[config.mk]
export PLATFORM = ihp-sg13g2
export DESIGN_NAME = song_sequencer_flat
export DESIGN_NICKNAME = d
export VERILOG_FILES = /design/src/rtl/song_sequencer_if.sv /design/src/rtl/song_sequencer.sv /design/src/flat_wrapper.sv
export SDC_FILE = /design/constraint.sdc
export NUM_CORES = 1
export LEC_CHECK = 0
export BUFFER_PORTS_ARGS = -buffer_cell sg13g2_buf_4
export CAP_MARGIN = 5
export CORE_MARGIN = 20
export CORE_UTILIZATION = 30
export DETAILED_ROUTE_END_ITERATION = 12
export GPL_TIMING_DRIVEN = 0
export PLACE_DENSITY_LB_ADDON = 0.2
export SETUP_SLACK_MARGIN = 0.4
export SLEW_MARGIN = 20
export SYNTH_ARGS = -nofsm -noshare
export SYNTH_HDL_FRONTEND = slang
export SYNTH_SLANG_ARGS = --single-unit
[constraint.sdc]
create_clock -name clk -period 1.9 [get_ports clk]
set_clock_uncertainty 0.2 [all_clocks]
set_input_delay 0.285 -clock clk [delete_from_list [all_inputs] [get_ports clk]]
set_output_delay 0.285 -clock clk [all_outputs]
set_load 0.01 [all_outputs]
[src/rtl/song_sequencer_if.sv]
// Control and ROM bus between the song player host and the sequencer core.
interface song_sequencer_if #(
   parameter int unsigned SONG_BITS = 2,
   parameter int unsigned ADDR_BITS = 5
);
   logic                           play;
   logic [SONG_BITS-1:0]           song;
   logic                           loop;
   logic                           beat;
   logic [SONG_BITS+ADDR_BITS-1:0] rom_addr;
   logic [15:0]                    rom_data;
   logic                           new_note;
   logic [5:0]                     note;
   logic [5:0]                     duration;
   logic [2:0]                     metadata;
   logic                           song_done;
   logic                           busy;

   modport master (
      output play, song, loop, beat, rom_data,
      input  rom_addr, new_note, note, duration, metadata, song_done, busy
   );

   modport slave (
      input  play, song, loop, beat, rom_data,
      output rom_addr, new_note, note, duration, metadata, song_done, busy
   );
endinterface

[src/rtl/song_sequencer.sv]
// Song sequencer: walks a per-song ROM word list, issuing notes, timing rests
// against a beat strobe, and looping or stopping at the end of the song.
module song_sequencer #(
   parameter int unsigned SONG_BITS = 2,
   parameter int unsigned ADDR_BITS = 5,
   parameter int unsigned REST_BITS = 6
) (
   input  logic            clk,
   input  logic            reset,
   song_sequencer_if.slave bus
);
   localparam int unsigned          RA_W     = SONG_BITS + ADDR_BITS;
   localparam logic [ADDR_BITS-1:0] PTR_LAST = '1;

   typedef enum logic [2:0] {
      S_IDLE   = 3'd0,
      S_FETCH  = 3'd1,
      S_DECODE = 3'd2,
      S_REST   = 3'd3,
      S_DONE   = 3'd4
   } state_e;

   typedef struct packed {
      logic       is_rest;
      logic [5:0] note;
      logic [5:0] duration;
      logic [2:0] metadata;
   } rom_word_t;

   state_e               state_q, state_d;
   logic [ADDR_BITS-1:0] ptr_q, ptr_d;
   logic [REST_BITS-1:0] cnt_q, cnt_d;
   logic [REST_BITS-1:0] tgt_q, tgt_d;
   logic [REST_BITS-1:0] cnt_inc;
   logic [REST_BITS-1:0] rest_tgt;
   logic [SONG_BITS-1:0] song_q, song_d;
   logic                 end_pend_q, end_pend_d;
   logic                 new_note_q, new_note_d;
   logic                 song_done_q, song_done_d;
   logic                 busy_q, busy_d;
   logic [5:0]           note_q, note_d;
   logic [5:0]           duration_q, duration_d;
   logic [2:0]           metadata_q, metadata_d;
   logic [RA_W-1:0]      rom_addr_q, rom_addr_d;

   rom_word_t word;
   logic      word_end;
   logic      song_chg;
   logic      consume;

   assign word     = rom_word_t'(bus.rom_data);
   assign word_end = (bus.rom_data == 16'h0000);
   assign rest_tgt = bus.rom_data[9 +: REST_BITS];
   assign cnt_inc  = cnt_q + REST_BITS'(1);
   assign song_chg = (state_q != S_IDLE) && (bus.song != song_q);

   // State register
   always_ff @(posedge clk) begin
      if (reset) state_q <= S_IDLE;
      else       state_q <= state_d;
   end

   // Next state, pointer and rest bookkeeping; song change outranks pause
   always_comb begin
      state_d    = state_q;
      ptr_d      = ptr_q;
      cnt_d      = cnt_q;
      tgt_d      = tgt_q;
      song_d     = song_q;
      end_pend_d = end_pend_q;
      consume    = 1'b0;

      if (song_chg) begin
         state_d    = S_FETCH;
         ptr_d      = '0;
         cnt_d      = '0;
         song_d     = bus.song;
         end_pend_d = 1'b0;
      end else if (state_q == S_IDLE) begin
         song_d = bus.song;
         ptr_d  = '0;
         cnt_d  = '0;
         if (bus.play) state_d = S_FETCH;
      end else if (!bus.play) begin
         // A paused DECODE drops its ROM word, so the read is redone on resume
         if (state_q == S_DECODE) state_d = S_FETCH;
      end else begin
         case (state_q)
            S_FETCH: begin
               if (end_pend_q) begin
                  end_pend_d = 1'b0;
                  state_d    = bus.loop ? S_FETCH : S_DONE;
               end else begin
                  state_d = S_DECODE;
               end
            end
            S_DECODE: begin
               if (word_end) begin
                  ptr_d   = '0;
                  state_d = bus.loop ? S_FETCH : S_DONE;
               end else if (word.is_rest && (rest_tgt != '0)) begin
                  tgt_d   = rest_tgt;
                  cnt_d   = '0;
                  state_d = S_REST;
               end else begin
                  consume = 1'b1;
               end
            end
            S_REST: begin
               if (bus.beat && (cnt_q != tgt_q)) begin
                  cnt_d = cnt_inc;
                  if (cnt_inc == tgt_q) consume = 1'b1;
               end
            end
            default: ;
         endcase
      end

      // Last word consumed: ptr wraps and song_done follows in the next FETCH
      if (consume) begin
         ptr_d      = ptr_q + ADDR_BITS'(1);
         end_pend_d = (ptr_q == PTR_LAST);
         state_d    = S_FETCH;
      end
   end

   // Output values registered alongside the state
   always_comb begin
      new_note_d  = 1'b0;
      song_done_d = 1'b0;
      note_d      = note_q;
      duration_d  = duration_q;
      metadata_d  = metadata_q;

      if (!song_chg && bus.play) begin
         if ((state_q == S_DECODE) && !word_end && !word.is_rest) begin
            new_note_d = 1'b1;
            note_d     = word.note;
            duration_d = word.duration;
            metadata_d = word.metadata;
         end
         song_done_d = ((state_q == S_DECODE) && word_end) ||
                       ((state_q == S_FETCH) && end_pend_q);
      end

      busy_d     = (state_d != S_IDLE) && (state_d != S_DONE);
      rom_addr_d = {song_d, ptr_d};
   end

   always_ff @(posedge clk) begin
      if (reset) begin
         ptr_q       <= '0;
         cnt_q       <= '0;
         tgt_q       <= '0;
         song_q      <= bus.song;
         end_pend_q  <= 1'b0;
         new_note_q  <= 1'b0;
         song_done_q <= 1'b0;
         busy_q      <= 1'b0;
         note_q      <= '0;
         duration_q  <= '0;
         metadata_q  <= '0;
         rom_addr_q  <= '0;
      end else begin
         ptr_q       <= ptr_d;
         cnt_q       <= cnt_d;
         tgt_q       <= tgt_d;
         song_q      <= song_d;
         end_pend_q  <= end_pend_d;
         new_note_q  <= new_note_d;
         song_done_q <= song_done_d;
         busy_q      <= busy_d;
         note_q      <= note_d;
         duration_q  <= duration_d;
         metadata_q  <= metadata_d;
         rom_addr_q  <= rom_addr_d;
      end
   end

   assign bus.rom_addr  = rom_addr_q;
   assign bus.new_note  = new_note_q;
   assign bus.note      = note_q;
   assign bus.duration  = duration_q;
   assign bus.metadata  = metadata_q;
   assign bus.song_done = song_done_q;
   assign bus.busy      = busy_q;

endmodule
[src/flat_wrapper.sv]
// flat-port wrapper written by rule: the top's interface ports become plain ports
module song_sequencer_flat 
#(
   parameter int unsigned SONG_BITS = 2,
   parameter int unsigned ADDR_BITS = 5,
   parameter int unsigned REST_BITS = 6
)
  (clk, reset, bus_play, bus_song, bus_loop, bus_beat, bus_rom_data, bus_rom_addr, bus_new_note, bus_note, bus_duration, bus_metadata, bus_song_done, bus_busy);
  song_sequencer_if #(.SONG_BITS(SONG_BITS), .ADDR_BITS(ADDR_BITS)) bus_i ();
  input  logic clk;
  input  logic reset;
  input wire logic [$bits(bus_i.play)-1:0] bus_play;
  input wire logic [$bits(bus_i.song)-1:0] bus_song;
  input wire logic [$bits(bus_i.loop)-1:0] bus_loop;
  input wire logic [$bits(bus_i.beat)-1:0] bus_beat;
  input wire logic [$bits(bus_i.rom_data)-1:0] bus_rom_data;
  output wire logic [$bits(bus_i.rom_addr)-1:0] bus_rom_addr;
  output wire logic [$bits(bus_i.new_note)-1:0] bus_new_note;
  output wire logic [$bits(bus_i.note)-1:0] bus_note;
  output wire logic [$bits(bus_i.duration)-1:0] bus_duration;
  output wire logic [$bits(bus_i.metadata)-1:0] bus_metadata;
  output wire logic [$bits(bus_i.song_done)-1:0] bus_song_done;
  output wire logic [$bits(bus_i.busy)-1:0] bus_busy;
  assign bus_i.play = bus_play;
  assign bus_i.song = bus_song;
  assign bus_i.loop = bus_loop;
  assign bus_i.beat = bus_beat;
  assign bus_i.rom_data = bus_rom_data;
  assign bus_rom_addr = bus_i.rom_addr;
  assign bus_new_note = bus_i.new_note;
  assign bus_note = bus_i.note;
  assign bus_duration = bus_i.duration;
  assign bus_metadata = bus_i.metadata;
  assign bus_song_done = bus_i.song_done;
  assign bus_busy = bus_i.busy;
  song_sequencer #(.SONG_BITS(SONG_BITS), .ADDR_BITS(ADDR_BITS), .REST_BITS(REST_BITS)) u_core (.clk(clk), .reset(reset), .bus(bus_i));
endmodule
==> impl_results.md <==
* Fill count at 879
* Final Max Slew Viols at 0
* PortBufs at 47
* Req. time, crit path at 1820 ps
* Num CTS Buffers at 9
* Worst-path fanout max at 8
* Synth unique cells at 33
* Top Usage Layer GRT: Metal2
* Root Driver: buf_4
* Status: completed
* Syn_area_per_cell at 15.9 um^2
* Crit. End Element: flop
* Routed len/inst at 22.3 um
* Die width at 160 um
* Prevailing post-synth register cell: dfrbpq_1
* Synth warn at 1
* Antenna Nets Post-Route at 0
* VDD IR max at 0.00346 V
* Well tap count at 0
* Chip height at 160 um
* Initial antenna violation count at 0
* GRT Total Usage at 4.96%
* Max Fclk at 0.605 GHz
* Final wirelength at 9.45 mm
* FF+latch count, synth at 43
* Max-fanout violation count at 0
* CTS clock-pin slew for the worst setup and hold paths at 50 ps
* Dpl ws at -45.9 ps
* Die area at 0.0257 mm^2
* Leak Pwr at 521 nW
* Io pins at 48
* Area Growth Syn to Fin at 45.1%
* Post-Synthesis Cells at 272
* DRT Pass-1 Iters at 4
* Metal2 GRT Util at 11.5%
* DRC at 0
* Sequential area share after synthesis at 48.6%
* Max_slew headroom at 86.3%
* Final worst setup slack at 247 ps
* Largest net degree at the start of global routing at 9
* PD cells at 284 mW/mm^2
* Number of global-route vias before repair at 2,280
* Worst Path Class, Setup: flop to flop
* Number of nets in the layout at 443
* CORE AREA at 0.0141 mm^2
* Slew @ Worst Pin at 342 ps
* Post-route clock period utilization at 87.0%
* Setup violations, final at 0
* DR iter-0 viols at 139
* CTS tree: built
* Initial Utilization at 30.8%
* Post-synthesis cell area at 0.00434 mm^2
* TritonCTS Sinks at 43
* Global Route Metal3 Usage at 8.61%
* Share of cells above drive strength 1 at 28.6%
* Via density at 5.41
* RSZ-0062 raised after global routing: true
* Max_cap viols at 0
* Clock Latency Late Sink at 240 ps
* Final Hold Vio Count at 0
* ANT cells at 0
* Most common cell after layout, fill and taps aside: buf_4
* CP arrival at 1570 ps
* Hold Crit Class: primary input to flop
* Commonest cells after routing, fill and taps aside: 59 x buf_4, 43 x tiehi, 41 x dfrbpq_1, 29 x buf_1, 29 x nand2_1
* Row cnt at 31
* DP HPWL at 6.81 mm
* Worst Setup Start Kind: flop
* # H-tree levels at 3
* Setup tns final at 0 ps
* Maximum clock path buffer count at 2
* Via count at 2,287
* Grt Metal4 use at 0%
* Tmin final at 1650 ps
* First-pass GRT wire length at 14.6 mm
* GRT overflow at 0
* RePlAce Congestion at 0.532
==> layer usage <==
| layer | part of all wire (%) | wire length (um) | vias to the layer above |
|---|---|---|---|
| Metal5 | 0 | 0 | - |
| Metal4 | 1.2 | 110 | 0 |
| Metal2 | 51 | 4820 | 1028 |
| Metal3 | 48 | 4520 | 27 |
| Metal1 | - | - | 1232 |
==> synth_stat cells, drive strengths merged (3+ instances only) <==
library cell / count / area [um^2]
or2: 3 / 27.2
and4: 3 / 43.5
a21o: 5 / 63.5
o21ai: 20 / 181
nand3: 8 / 72.6
xnor2: 6 / 87.1
and2: 6 / 54.4
a21oi: 35 / 323
inv: 7 / 38.1
buf: 12 / 131
nor2b: 12 / 109
mux2: 6 / 109
nor4: 5 / 65.3
xor2: 4 / 58.1
nor2: 12 / 94.3
or3: 7 / 88.9
nand2b: 9 / 92.5
nor3: 10 / 105
dfrbpq: 43 / 2110
nand4: 7 / 76.2
nand2: 45 / 327
==> timing repair <==
item	in CTS	in global routing
pin swaps	16	20
setup buffers	21	7
setup endpoints to repair	35	37
gates resized for setup	24	46
hold endpoints to repair	5	4
hold buffers	3	4
==> sequential cells by signal, summed over array words and instances (netlist names) <==
name                  cells
u_core.bus.busy           1
u_core.bus.song_done      1
u_core.cnt_q              6
u_core.bus.note           6
u_core.bus.metadata       3
u_core.end_pend_q         1
u_core.bus.rom_addr       7
u_core.tgt_q              6
u_core.state_q            3
u_core.bus.new_note       1
u_core.bus.duration       6
u_core.song_q             2
==> cells by family (layout without fill, tap and decap cells) <==
kind of cell | after synthesis | count (layout) | synth area share, %
compound gates | 64 | 64 | 14.3
flops | 43 | 43 | 48.6
simple gates | 129 | 129 | 27.2
xor+xnor | 10 | 10 | 3.35
mux | 6 | 6 | 2.51
buf+inv | 19 | 128 | 3.89
other cells | 1 | 43 | 0.167
==> worst max-delay path: stages (launching register included) <==
cell,delay (ps)
dfrbpq_1,190
buf_8,80
buf_16,70
and4_1,80
buf_2,80
a21o_1,110
a221oi_1,170
buf_1,110
and4_1,160
buf_8,90
buf_16,70
or3_1,70
nand3_1,70
==> worst paths after layout <==
check                          from                     end  slack (ps)  cells after the start
min                 bus_rom_data[6]  u_core.bus.duration[3]          20                      3
max                 u_core.cnt_q[1]       u_core.end_pend_q         250                     12
max reg2reg         u_core.cnt_q[1]       u_core.end_pend_q         250                     12
min reg2reg  u_core.bus.duration[4]  u_core.bus.duration[4]         100                      2
==> cell type report <==
type / instances / area (um^2) / share of cell area [%]
multi-input combinational: 209 / 2210 / 35.1
inverter: 7 / 38.1 / 0.606
clock inverter: 5 / 27.2 / 0.433
clock buffer: 9 / 131 / 2.08
buffer: 12 / 149 / 2.37
timing repair buffer: 95 / 1320 / 20.9
sequential: 43 / 2110 / 33.5
tie: 43 / 312 / 4.96
==> power breakdown <==
group	switching [mW]	internal, mW
combinational	0.0777	0.0704
sequential	0.00244	1.23
clock	0.221	0.182
==> stage by stage <==
step | hold WS, ps | cells | util (%) | total power [mW] | cell area (um^2)
2_1_floorplan | 98.8 | 314 | - | 1.31 | 4640
3_3_place_gp | 88.5 | 361 | 37.9 | 1.37 | 5320
3_5_place_dp | 94.4 | 374 | 38.5 | 1.37 | 5420
4_1_cts | 3.28 | 412 | 42.1 | 1.79 | 5920
5_1_grt | 0.539 | 423 | 44.7 | 1.85 | 6290
6_report | 23.4 | 423 | 44.7 | 1.78 | 6290
Power figures use the tool's default switching activity.
